$ cat config.mk
export PLATFORM = asap7
export DESIGN_NAME = fifo_drain_ctrl
export DESIGN_NICKNAME = d
export VERILOG_FILES = /design/src/rtl/fifo_drain_pkg.sv /design/src/rtl/fifo_drain_skid.sv /design/src/rtl/fifo_drain_ctrl.sv
export SDC_FILE = /design/constraint.sdc
export NUM_CORES = 1
export LEC_CHECK = 0
export ABC_CLOCK_PERIOD_IN_PS = 270
export BUFFER_PORTS_ARGS = -buffer_cell BUFx4_ASAP7_75t_R
export CAP_MARGIN = 20
export CORE_ASPECT_RATIO = 0.9
export CORE_MARGIN = 3
export CORE_UTILIZATION = 25
export CORNER = TC
export CTS_BUF_LIST = BUFx4_ASAP7_75t_R BUFx8_ASAP7_75t_R
export CTS_CLUSTER_SIZE = 8
export DETAILED_ROUTE_END_ITERATION = 6
export GPL_ROUTABILITY_DRIVEN = 0
export HOLD_SLACK_MARGIN = 2.0
export PLACE_DENSITY = 0.5
export RECOVER_POWER = 50
export SETUP_SLACK_MARGIN = 40.0
export SYNTH_ARGS = -nofsm -noshare
export SYNTH_HDL_FRONTEND = slang
export SYNTH_SLANG_ARGS = --single-unit
$ cat constraint.sdc
# times in ps, capacitances in fF
create_clock -name clk -period 270 [get_ports clk]
set_input_delay 54 -clock clk [delete_from_list [all_inputs] [get_ports clk]]
set_output_delay 54 -clock clk [all_outputs]
set_load 0.5 [all_outputs]
$ cat src/rtl/fifo_drain_pkg.sv
// Shared types and defaults for the FIFO drain controller and its skid buffer.
package fifo_drain_pkg;

    typedef enum logic [1:0] {
        EMPTY = 2'd0,
        ONE   = 2'd1,
        TWO   = 2'd2
    } state_t;

    localparam int DEFAULT_WIDTH = 16;
    localparam int DEFAULT_CNT_W = 16;

endpackage

$ cat src/rtl/fifo_drain_skid.sv
// Two-entry skid buffer: head register feeds the consumer, tail absorbs one word of backpressure.
module fifo_drain_skid
    import fifo_drain_pkg::*;
#(
    parameter int width = DEFAULT_WIDTH
) (
    input  logic             clk,
    input  logic             rst,
    input  logic             i_flush,
    input  logic             i_push,
    input  logic [width-1:0] i_data,
    input  logic             i_ready,
    output logic [width-1:0] o_data,
    output logic             o_valid,
    output logic [1:0]       o_occupancy,
    output state_t           o_state
);

    state_t           r_state;
    logic [width-1:0] r_head;
    logic [width-1:0] r_tail;
    logic             r_valid;
    logic [1:0]       r_occ;
    logic             w_xfer;

    assign w_xfer = r_valid & i_ready;

    // NOTE: non-blocking assignments so every register samples pre-edge values of its peers.
    always_ff @(posedge clk or negedge rst) begin
        if (!rst) begin
            r_state <= EMPTY;
            r_valid <= 1'b0;
            r_occ   <= 2'd0;
            // NOTE: data words are reset too, so out_data reads zero rather than stale data after reset.
            r_head  <= '0;
            r_tail  <= '0;
        end else if (i_flush) begin
            r_state <= EMPTY;
            r_valid <= 1'b0;
            r_occ   <= 2'd0;
        end else begin
            case (r_state)
                EMPTY: begin
                    if (i_push) begin
                        r_head  <= i_data;
                        r_state <= ONE;
                        r_valid <= 1'b1;
                        r_occ   <= 2'd1;
                    end
                end
                ONE: begin
                    if (i_push && w_xfer) begin
                        r_head <= i_data;
                    end else if (i_push) begin
                        r_tail  <= i_data;
                        r_state <= TWO;
                        r_occ   <= 2'd2;
                    end else if (w_xfer) begin
                        r_state <= EMPTY;
                        r_valid <= 1'b0;
                        r_occ   <= 2'd0;
                    end
                end
                TWO: begin
                    if (w_xfer) begin
                        r_head  <= r_tail;
                        r_state <= ONE;
                        r_occ   <= 2'd1;
                    end
                end
                default: begin
                    r_state <= EMPTY;
                    r_valid <= 1'b0;
                    r_occ   <= 2'd0;
                end
            endcase
        end
    end

    assign o_data      = r_head;
    assign o_valid     = r_valid;
    assign o_occupancy = r_occ;
    assign o_state     = r_state;

endmodule

$ cat src/rtl/fifo_drain_ctrl.sv
// Drains a first-word-fall-through FIFO into a ready/valid stream through a 2-entry skid buffer.
// Optional delivered-word counter (word_cnt port) is enabled by defining FIFO_DRAIN_CNT_EN.
module fifo_drain_ctrl
    import fifo_drain_pkg::*;
#(
    parameter int width = DEFAULT_WIDTH,
    parameter int cnt_w = DEFAULT_CNT_W
) (
    input  logic             clk,
    input  logic             rst,
    input  logic [width-1:0] fifo_dout,
    input  logic             fifo_pndng,
    output logic             fifo_pop,
    input  logic             flush,
    output logic [width-1:0] out_data,
    output logic             out_valid,
    input  logic             out_ready,
    output logic [1:0]       occupancy
`ifdef FIFO_DRAIN_CNT_EN
    ,
    output logic [cnt_w-1:0] word_cnt
`endif
);

    if (width < 1 || cnt_w < 1) begin : g_bad_param
        $error("fifo_drain_ctrl: width and cnt_w must both be at least 1");
    end

    state_t w_state;
    logic   w_pop;

    // Pop never looks at out_ready; the tail slot absorbs a stalled consumer.
    assign w_pop    = rst & fifo_pndng & ~flush & (w_state != TWO);
    assign fifo_pop = w_pop;

    fifo_drain_skid #(
        .width(width)
    ) u_skid (
        .clk        (clk),
        .rst        (rst),
        .i_flush    (flush),
        .i_push     (w_pop),
        .i_data     (fifo_dout),
        .i_ready    (out_ready),
        .o_data     (out_data),
        .o_valid    (out_valid),
        .o_occupancy(occupancy),
        .o_state    (w_state)
    );

`ifdef FIFO_DRAIN_CNT_EN
    logic [cnt_w-1:0] r_word_cnt;
    logic             w_xfer;

    // A transfer coinciding with flush is discarded, so it is not counted.
    assign w_xfer = out_valid & out_ready & ~flush;

    always_ff @(posedge clk or negedge rst) begin
        if (!rst) begin
            r_word_cnt <= '0;
        end else if (w_xfer) begin
            r_word_cnt <= r_word_cnt + 1'b1;
        end
    end

    assign word_cnt = r_word_cnt;
`endif

endmodule

Yosys cells after proc, flatten, opt, wreduce, memory -nomap -nowiden
Cells that the tools add are included.
- equality and inequality tests: 13
- multiplexer cells: 17
- reductions and logical operators: 7
- bitwise operators: 6
- operators with widths (cell ; count):
    $mux 16 ; 3
    $pmux 16 s3 ; 1
    $mux 2 ; 6
    $reduce_and 5->1 ; 2
    $ne 3x2->1 const B ; 3
    $reduce_and 4->1 ; 2
    $ne 2x1->1 const B ; 3
    $ne 3x3->1 const B ; 2
    $pmux 2 s3 ; 1
    $mux 1 ; 5
    $and 1x1->1 ; 4
    $ne 2x2->1 const B ; 2
    $ne 4x2->1 const B ; 1
    $pmux 1 s3 ; 1
    $reduce_bool 3->1 ; 1
    $eq 2x1->1 const B ; 1
    $eq 2x2->1 const B ; 1
    $logic_not 2->1 ; 1
    $not 1->1 ; 2
    $logic_and 1x1->1 ; 1
- bits of input ports: 21
- flip-flop bits (word level): 35
- output and inout bits: 20

Logic depth before layout (Yosys ltp)
Gate-level depths: netlist of the first run.
- depth in word-level cells: 7
- mapped depth: 6
- mapped depth without buffers: 4

Cells and area by module
A second synthesis of the first run with hierarchy kept.
- cell total of the unflattened synthesis: 208
- area total of the unflattened synthesis: 27.717 µm²
- by module, submodules not included (module ; seq. area each (µm²) ; times used ; area an instance (µm²) ; cells an instance):
    fifo_drain_skid ; 13.268 ; 1 ; 27.425 ; 204
    fifo_drain_ctrl ; 0.000 ; 1 ; 0.292 ; 4

Least setup slack after synthesis of the first run
No wires, ideal clock.
- path kind: flip-flop to output port
- from: register u_skid.r_state[1] (netlist: u_skid.o_state[1])
- to: output port fifo_pop
- data arrival time: 204.5 ps
- cell stages (with the launch flop): 5
- buffers on the path: 1
- required time: 216.0 ps
- path slack: 11.5 ps
- cells stage by stage: DFFASRHQNx1 INVx2 NAND2x1 BUFx2 AND3x1
- word-level cells in the longest chain between the ends: 2
- RTL lines (what ; line ; text):
    from (decl) ; fifo_drain_skid.sv:19 ; state_t r_state;
    from (signal assigned) ; fifo_drain_skid.sv:31 ; r_state <= EMPTY;
    from (signal assigned) ; fifo_drain_skid.sv:38 ; r_state <= EMPTY;
    from (signal assigned) ; fifo_drain_skid.sv:46 ; r_state <= ONE;
    $ne 2x2->1 ; fifo_drain_ctrl.sv:33 ; assign w_pop = rst & fifo_pndng & ~flush & (w_state != TWO);
    $and 1x1->1 ; fifo_drain_ctrl.sv:33 ;
    to (decl) ; fifo_drain_ctrl.sv:13 ; output logic fifo_pop,
Every way passes these cells.

Final worst setup path of the first run
Ends and elaborated chain as after synthesis.

==> impl_metrics.toml, run 1 <==
[setup_path]
rr_startpoint = "u_skid.o_state[0]$_DFFE_PN0P_"
critPathArrivalTime_ps = 213
startpoint = "u_skid.o_state[1]$_DFFE_PN0P_"
critPathKind = "register to primary output"
crit_fanout = 3
cp.required_ps = 216
critPathCaptureType = "primary output"
cp-start-kind = "register"

[placement]
portBuffers = 40
placed_cells = 346
dp_slack_ps = -7.99
hpwl_um = 542
place_area_sq_um = 35.1

[power_and_ir_drop]
powerDensity_nw_per_um2 = 13100
seqPwrFrac = 0.421
p_comb_frac = 0.383
p_total_uw = 499
p_leak_uw = 0.0309
switching_share = 0.294
clkPwrFrac = 0.196
p_switching_uw = 147
internal-power_uw = 352
ir_drop_mv = 4.31

[timing]
finalCriticalPeriod_ps = 267
setup_viol = 0
fmax_mhz = 3750
tightest_slew_ps = 158
slew_headroom = 0.505
slew_viol_final = 0
fin_ws_ps = 3.40
fin_crit_sh = 0.987
rsz0062_at_grt = "yes"
hold_viol_final = 0
clock_skew_ps = 3.27
finalSetupTns_ps = 0

[finish]
n_fill_cell = 527
layout_common_cells = "BUFx4 (43), DFFASRHQNx1 (35), TIEHIx1 (35)"
syn_to_final_growth_pct = 38.7
multi_input_area_sq_um = 11.5
nets = 322
final_common_cell = "BUFx4"
fin_area_sq_um = 38.1
diodes = 0
final_cells = 372
regArea_sq_um = 13.3
drive_gt1_frac = 0.430

[clock_tree]
postCtsHoldBufs = 0
clk_pin_slew_worst_paths_ps = 22
numCtsBuffers = 5
clk_path_buf_depth = 2
cts-root-buf = "BUFx4"
cts_tree = "done"
htree_levels = 2
clock_latency_ps = 55
cts.sinks = 35

[grt]
grt_pass1_wl_um = 1180
grt_max_degree = 36
grt_pass1_vias = 2069
track_usage = 0.0352
grt_use_m2 = 0.0797
grtUsagem3 = 0.0612
grt_overflow = 0
use_m4 = 0.0218
gr-max-usage-layer = "M2"

[route]
vias = 2309
wirelength_um = 815
wire_per_inst_um = 2.19
firstDrtPassIters = 3
drtAntennaViolNets = 0
viasPerCell = 6.21
drc = 0
dr.first_iter.drc_count = 34

[min_path]
hold_start = "out_ready"
hp-class = "input port to register"

[run]
maxCapViolCount = 0

[run_status]
outcome = "completed"

[die]
fp-row-count = 35
io_pins = 41
die_w_um = 17.1
die_h_um = 15.9
core_sq_um = 104
start_util = 0.264
die_area_sq_um = 272

[logic_synthesis]
yosysSeqAreaShare = 0.483
ys_warn_count = 1
syn_area_sq_um = 27.5
avgSynthCellArea_sq_um = 0.135
ys_types = 21
synth_cells = 204
synth_seq_cells = 35
-- final cells by class --
type,instances,area share
Sequential cell,35,0.348
Multi-Input combinational cell,118,0.301
Timing Repair Buffer,69,0.193
Tap cell,70,0.0536
Inverter,37,0.0440
Tie cell,35,0.0402
Clock buffer,6,0.0161
Clock inverter,2,0.00383
-- flip-flops by register name (all words and copies together), names as in the netlist --
register / flops
u_skid.r_tail: 16
u_skid.o_valid: 1
u_skid.o_data: 16
u_skid.o_state: 2
-- worst paths after layout --
check                                                     end  slack [ps]  cells past startpoint
worst max-delay path                                 fifo_pop           3                      5
worst min-delay path            u_skid.o_state[1]$_DFFE_PN0P_          34                      3
worst max register to register   u_skid.o_data[3]$_DFFE_PN0P_          11                      7
worst min register to register   u_skid.r_tail[5]$_DFFE_PN0P_          71                      2
max in group asynchronous       u_skid.o_state[1]$_DFFE_PN0P_         183                      2
min in group asynchronous       u_skid.r_tail[13]$_DFFE_PN0P_          51                      2
-- critical path, cell delays in order, from the launching register on --
cell and delay (ps):
DFFASRHQNx1 69, INVx2 14, BUFx6f 20, NAND2x2 10, AND3x1 27, BUFx4f 18
-- per-layer routing --
layer	routed length (um)	share of wire
M2	324	0.40
M3	343	0.42
M4	113	0.14
M5	34	0.042
M6	0	0
M7	0	0
-- synth_stat cells --
| cell | n | share of area |
|---|---|---|
| NAND2x1 | 4 | 0.013 |
| BUFx2 | 8 | 0.021 |
| NOR2x1 | 1 | 0.0032 |
| OR3x1 | 17 | 0.054 |
| INVx1 | 34 | 0.054 |
| BUFx3 | 4 | 0.013 |
| OA211x2 | 17 | 0.072 |
| DFFASRHQNx1 | 35 | 0.48 |
| OAI21x1 | 3 | 0.013 |
| INVx3 | 1 | 0.0027 |
| AND3x1 | 19 | 0.060 |
| OR5x2 | 1 | 0.0048 |
| OA21x2 | 18 | 0.067 |
| AO21x1 | 24 | 0.076 |
| AO21x2 | 10 | 0.037 |
| AO32x1 | 1 | 0.0042 |
| TIEHIx1 | 1 | 0.0016 |
| INVx2 | 2 | 0.0042 |
| AOI21x1 | 1 | 0.0042 |
| AND2x2 | 2 | 0.0064 |
| BUFx6f | 1 | 0.0053 |
-- cell families after synthesis --
kind of cell / Yosys count / share of synthesized area
flops: 35 / 0.483
buf+inv: 50 / 0.100
simple gates: 44 / 0.142
compound gates: 74 / 0.274
other cells: 1 / 0.00159
-- power groups by stage --
stage / combinational [uW] / sequential [uW] / clock (uW)
after floorplan: 122 / 214 / 0
after global placement: 180 / 214 / 0
after detailed placement: 181 / 215 / 0
after CTS: 190 / 210 / 99.4
after global routing: 204 / 212 / 104
final: 191 / 210 / 98.0
-- metrics by stage --
stage	utilization	hold slack [ps]
detailed placement	0.337	71.5
floorplan	-	32.8
finish	0.366	33.6
CTS	0.361	32.8
global route	0.366	32.4
global placement	0.337	71.4
-- repair_timing --
| action | in CTS | in global routing |
|---|---|---|
| endpoints found under the setup margin | 36 | 36 |
| setup buffers | 12 | 2 |
| pin swaps | 2 | 3 |
| gates resized for setup | 15 | 9 |
| cloned | 2 | 2 |
No activity file was read; power rests on OpenSTA's default activity.
==> run 2: changes to the inputs <==
- REMOVE_ABC_BUFFERS: not set -> 1
==> impl_metrics.toml, run 2 (synthesis gave the netlist of run 1 again) <==
[die]
start_util = 0.264
core_sq_um = 104
fp-row-count = 35
io_pins = 41
die_w_um = 17.1
die_h_um = 15.9
die_area_sq_um = 272

[grt]
grt_pass1_wl_um = 1170
grt_overflow = 0
grt_max_degree = 36
grt_pass1_vias = 2176
track_usage = 0.0346

[route]
wirelength_um = 780
vias = 2235
drc = 0
wire_per_inst_um = 2.10
dr.first_iter.drc_count = 23
drt-m2-wl_um = 285
viasPerCell = 6.02
firstDrtPassIters = 4
m4_wirelength_um = 98
drtAntennaViolNets = 0
wl_m3_um = 352

[finish]
diodes = 0
drive_gt1_frac = 0.432
final_common_cell = "BUFx4"
n_fill_cell = 539
layout_common_cells = "BUFx4 (41), DFFASRHQNx1 (35), TIEHIx1 (35)"
syn_to_final_growth_pct = 38.6
nets = 321
fin_area_sq_um = 38.1
finish.utilization = 0.366

[timing]
fmax_mhz = 3830
clock_skew_ps = 3.72
slew_viol_final = 0
finalCriticalPeriod_ps = 261
slew_headroom = 0.481
setup_viol = 0
rsz0062_at_grt = "yes"
tightest_slew_ps = 166
hold_viol_final = 0
worst_hold_slack_ps = 33.0
fin_crit_sh = 0.967

[power_and_ir_drop]
p_total_uw = 504
ir_drop_mv = 4.00
powerDensity_nw_per_um2 = 13200
p_leak_uw = 0.0302

[clock_tree]
clock_latency_ps = 56
numCtsBuffers = 5
cts.sinks = 35
cts-root-buf = "BUFx4"
cts_tree = "done"
clk_path_buf_depth = 2
clk_pin_slew_worst_paths_ps = 21
htree_levels = 2

[run_status]
outcome = "completed"

[setup_path]
cp-start-kind = "register"
critPathArrivalTime_ps = 207
reg2reg_depth = 6
critPathCaptureType = "primary output"
crit_fanout = 3
critPathKind = "register to primary output"
cp.required_ps = 216

[placement]
portBuffers = 40
place_area_sq_um = 35.0
hpwl_um = 513

[run]
maxCapViolCount = 0

[min_path]
whs_path_depth = 3
hp-class = "input port to register"
## run 2: area by class of cell
class	count	area (sq um)	share of cell area
clock inverter	2	0.131	0.00345
inverter	37	1.69	0.0444
clock buffer	6	0.685	0.0180
sequential	35	13.3	0.348
multi-input combinational	119	11.7	0.307
tap	70	2.04	0.0536
tie	35	1.53	0.0402
timing repair buffer	67	7.06	0.185
## run 2: final timing paths
check                      slack, ps                             to                          start
setup reg to reg                  15  u_skid.o_data[11]$_DFFE_PN0P_  u_skid.o_state[0]$_DFFE_PN0P_
hold reg to reg                   71  u_skid.r_tail[15]$_DFFE_PN0P_  u_skid.r_tail[15]$_DFFE_PN0P_
hold / removal                    33  u_skid.o_state[1]$_DFFE_PN0P_                      out_ready
min in group asynchronous         43  u_skid.r_tail[14]$_DFFE_PN0P_                            rst
setup / recovery                   9                       fifo_pop  u_skid.o_state[0]$_DFFE_PN0P_
max in group asynchronous        185   u_skid.r_tail[1]$_DFFE_PN0P_                            rst
## run 2: through the flow
step	TNS [ps]	std cells	worst slack, ps
final	0	371	8.95
after global routing	0	371	2.41
after CTS	0	365	6.36
after detailed placement	-93.6	346	-8.49
after global placement	-62.8	346	-5.98
after floorplan	-2304	225	-79.4
## run 2: worst max-delay path: stages (launching register included)
cell,delay [ps]
DFFASRHQNx1,71
BUFx6f,26
NAND2x2,10
AND3x1,27
BUFx4f,18
## run 2: power breakdown
part           leakage [uW]  switching (uW)  internal [uW]
registers           0.00600            13.4            197
clock network      0.000964            55.0           48.3
logic                0.0233            77.1            113
total                0.0302             145            359
## run 2: timing repair
action | in CTS | in global routing
pin swaps | 1 | 3
hold buffers | 0 | 0
setup buffers | 8 | 5
gates cloned | 3 | 1
endpoints found under the setup margin | 35 | 37
gates resized for setup | 17 | 13
## run 2: layer usage
| layer | share of wire | GRT usage | vias to the layer above |
|---|---|---|---|
| M1 | - | - | 853 |
| M2 | 0.37 | 0.0679 | 1212 |
| M3 | 0.45 | 0.0651 | 134 |
| M4 | 0.13 | 0.0213 | 36 |
| M5 | 0.058 | 0.0154 | 0 |
| M6 | 0 | 0 | 0 |
| M7 | 0 | 0 | - |
==> run 3: changes to the inputs <==
- CTS_BUF_LIST: BUFx4_ASAP7_75t_R BUFx8_ASAP7_75t_R -> not set
==> impl_metrics.toml, run 3 (synthesis gave the netlist of run 1 again) <==
[route]
drc = 0
wl_m3_um = 350
dr.first_iter.drc_count = 26
m4_wirelength_um = 98
wirelength_um = 779
wire_per_inst_um = 2.10
viasPerCell = 6.03
drtAntennaViolNets = 0
vias = 2238
drt-m2-wl_um = 284
firstDrtPassIters = 4

[timing]
slew_headroom = 0.479
slew_viol_final = 0
finalCriticalPeriod_ps = 261
hold_viol_final = 0
clock_skew_ps = 3.54
fin_crit_sh = 0.968
finalSetupTns_ps = 0
rsz0062_at_grt = "yes"
worst_hold_slack_ps = 32.6
fmax_mhz = 3830
tightest_slew_ps = 167
setup_viol = 0

[power_and_ir_drop]
clkPwrFrac = 0.227
switching_share = 0.280
internal-power_uw = 373
p_leak_uw = 0.0305
p_switching_uw = 145
p_comb_frac = 0.367
ir_drop_mv = 4.02
powerDensity_nw_per_um2 = 13600
seqPwrFrac = 0.406

[setup_path]
worst-path-stages = 4
rr_startpoint = "u_skid.o_state[0]$_DFFE_PN0P_"
cp.required_ps = 216
reg2reg_depth = 6
critPathCaptureType = "primary output"
startpoint = "u_skid.o_state[0]$_DFFE_PN0P_"
critPathKind = "register to primary output"
crit_buf_inv = 2
slowest_stage = "DFFASRHQNx1"
path_cells = "BUFx6f -> NAND2x2 -> AND3x1 -> BUFx4f"
critPathArrivalTime_ps = 207
cp-start-kind = "register"
crit_family = "flip-flops"
crit_fanout = 3
cp_slowest_stage_delay_ps = 71

[grt]
track_usage = 0.0345
grt_overflow = 0
grt_max_degree = 36
grt_pass1_wl_um = 1160
grt_pass1_vias = 2163

[clock_tree]
postCtsHoldBufs = 0
cts_tree = "done"
cts.sinks = 35
numCtsBuffers = 5
clk_path_buf_depth = 2
clk_pin_slew_worst_paths_ps = 22
htree_levels = 2
clock_latency_ps = 56
cts-root-buf = "BUFx4"

[die]
die_h_um = 15.9
die_w_um = 17.1
die_area_sq_um = 272
start_util = 0.264
io_pins = 41
core_sq_um = 104
fp-row-count = 35

[finish]
syn_to_final_growth_pct = 39.1
diodes = 0
n_fill_cell = 542
final_common_cell = "BUFx4"
layout_common_cells = "BUFx4 (41), DFFASRHQNx1 (35), TIEHIx1 (35)"
regArea_sq_um = 13.3
nets = 321
multi_input_area_sq_um = 11.7
drive_gt1_frac = 0.432

[placement]
portBuffers = 40
hpwl_um = 513

[run_status]
outcome = "completed"

[run]
maxCapViolCount = 0

[min_path]
whs_path_depth = 3
hold_start = "out_ready"
hp-class = "input port to register"
## run 3: per-stage QoR
stage                util  setup slack, ps  area, sq um  total power [uW]  std cells
floorplan               -            -79.4         27.9               332        225
CTS                 0.360             6.53         37.4               518        365
finish              0.367             8.65         38.2               518        371
global route        0.367             2.40         38.2               540        371
global placement    0.336            -5.98         35.0               393        346
detailed placement  0.336            -8.49         35.0               395        346
## run 3: tightest hold or removal path, cell delays in order
cell and delay (ps):
BUFx4 21, NAND2x1 11, AND3x1 17
## run 3: final cells by class
class | count | area share
clock inverters | 1 | 0.00191
multi-input cells | 119 | 0.305
clock buffers | 7 | 0.0233
inverters | 37 | 0.0442
flip-flops and latches | 35 | 0.347
tie cells | 35 | 0.0400
repair buffers | 67 | 0.185
well taps | 70 | 0.0534
## run 3: final timing paths
check	end	slack (ps)
min in group asynchronous	u_skid.r_tail[8]$_DFFE_PN0P_	42
setup / recovery	fifo_pop	9
max in group asynchronous	u_skid.r_tail[1]$_DFFE_PN0P_	186
setup reg to reg	u_skid.o_data[11]$_DFFE_PN0P_	14
hold reg to reg	u_skid.r_tail[15]$_DFFE_PN0P_	71
hold / removal	u_skid.o_state[1]$_DFFE_PN0P_	33
## run 3: power groups by stage
stage | clock network, uW | registers [uW] | logic, uW
2_1_floorplan | 0 | 215 | 116
3_3_place_gp | 0 | 214 | 179
3_5_place_dp | 0 | 215 | 180
4_1_cts | 119 | 211 | 188
5_1_grt | 124 | 213 | 203
6_report | 118 | 210 | 190
## run 3: layer usage
layer | global-route usage | share of wire | vias up
M1 | - | - | 853
M2 | 0.0679 | 0.36 | 1218
M3 | 0.0647 | 0.45 | 129
M4 | 0.0213 | 0.13 | 38
M5 | 0.0154 | 0.058 | 0
M6 | 0 | 0 | 0
M7 | 0 | 0 | -
## run 3: what timing repair did
action / in CTS / in global routing
pin swaps: 1 / 3
cloned: 3 / 1
gates resized for setup: 17 / 13
setup buffers: 8 / 5
endpoints found under the setup margin: 35 / 37
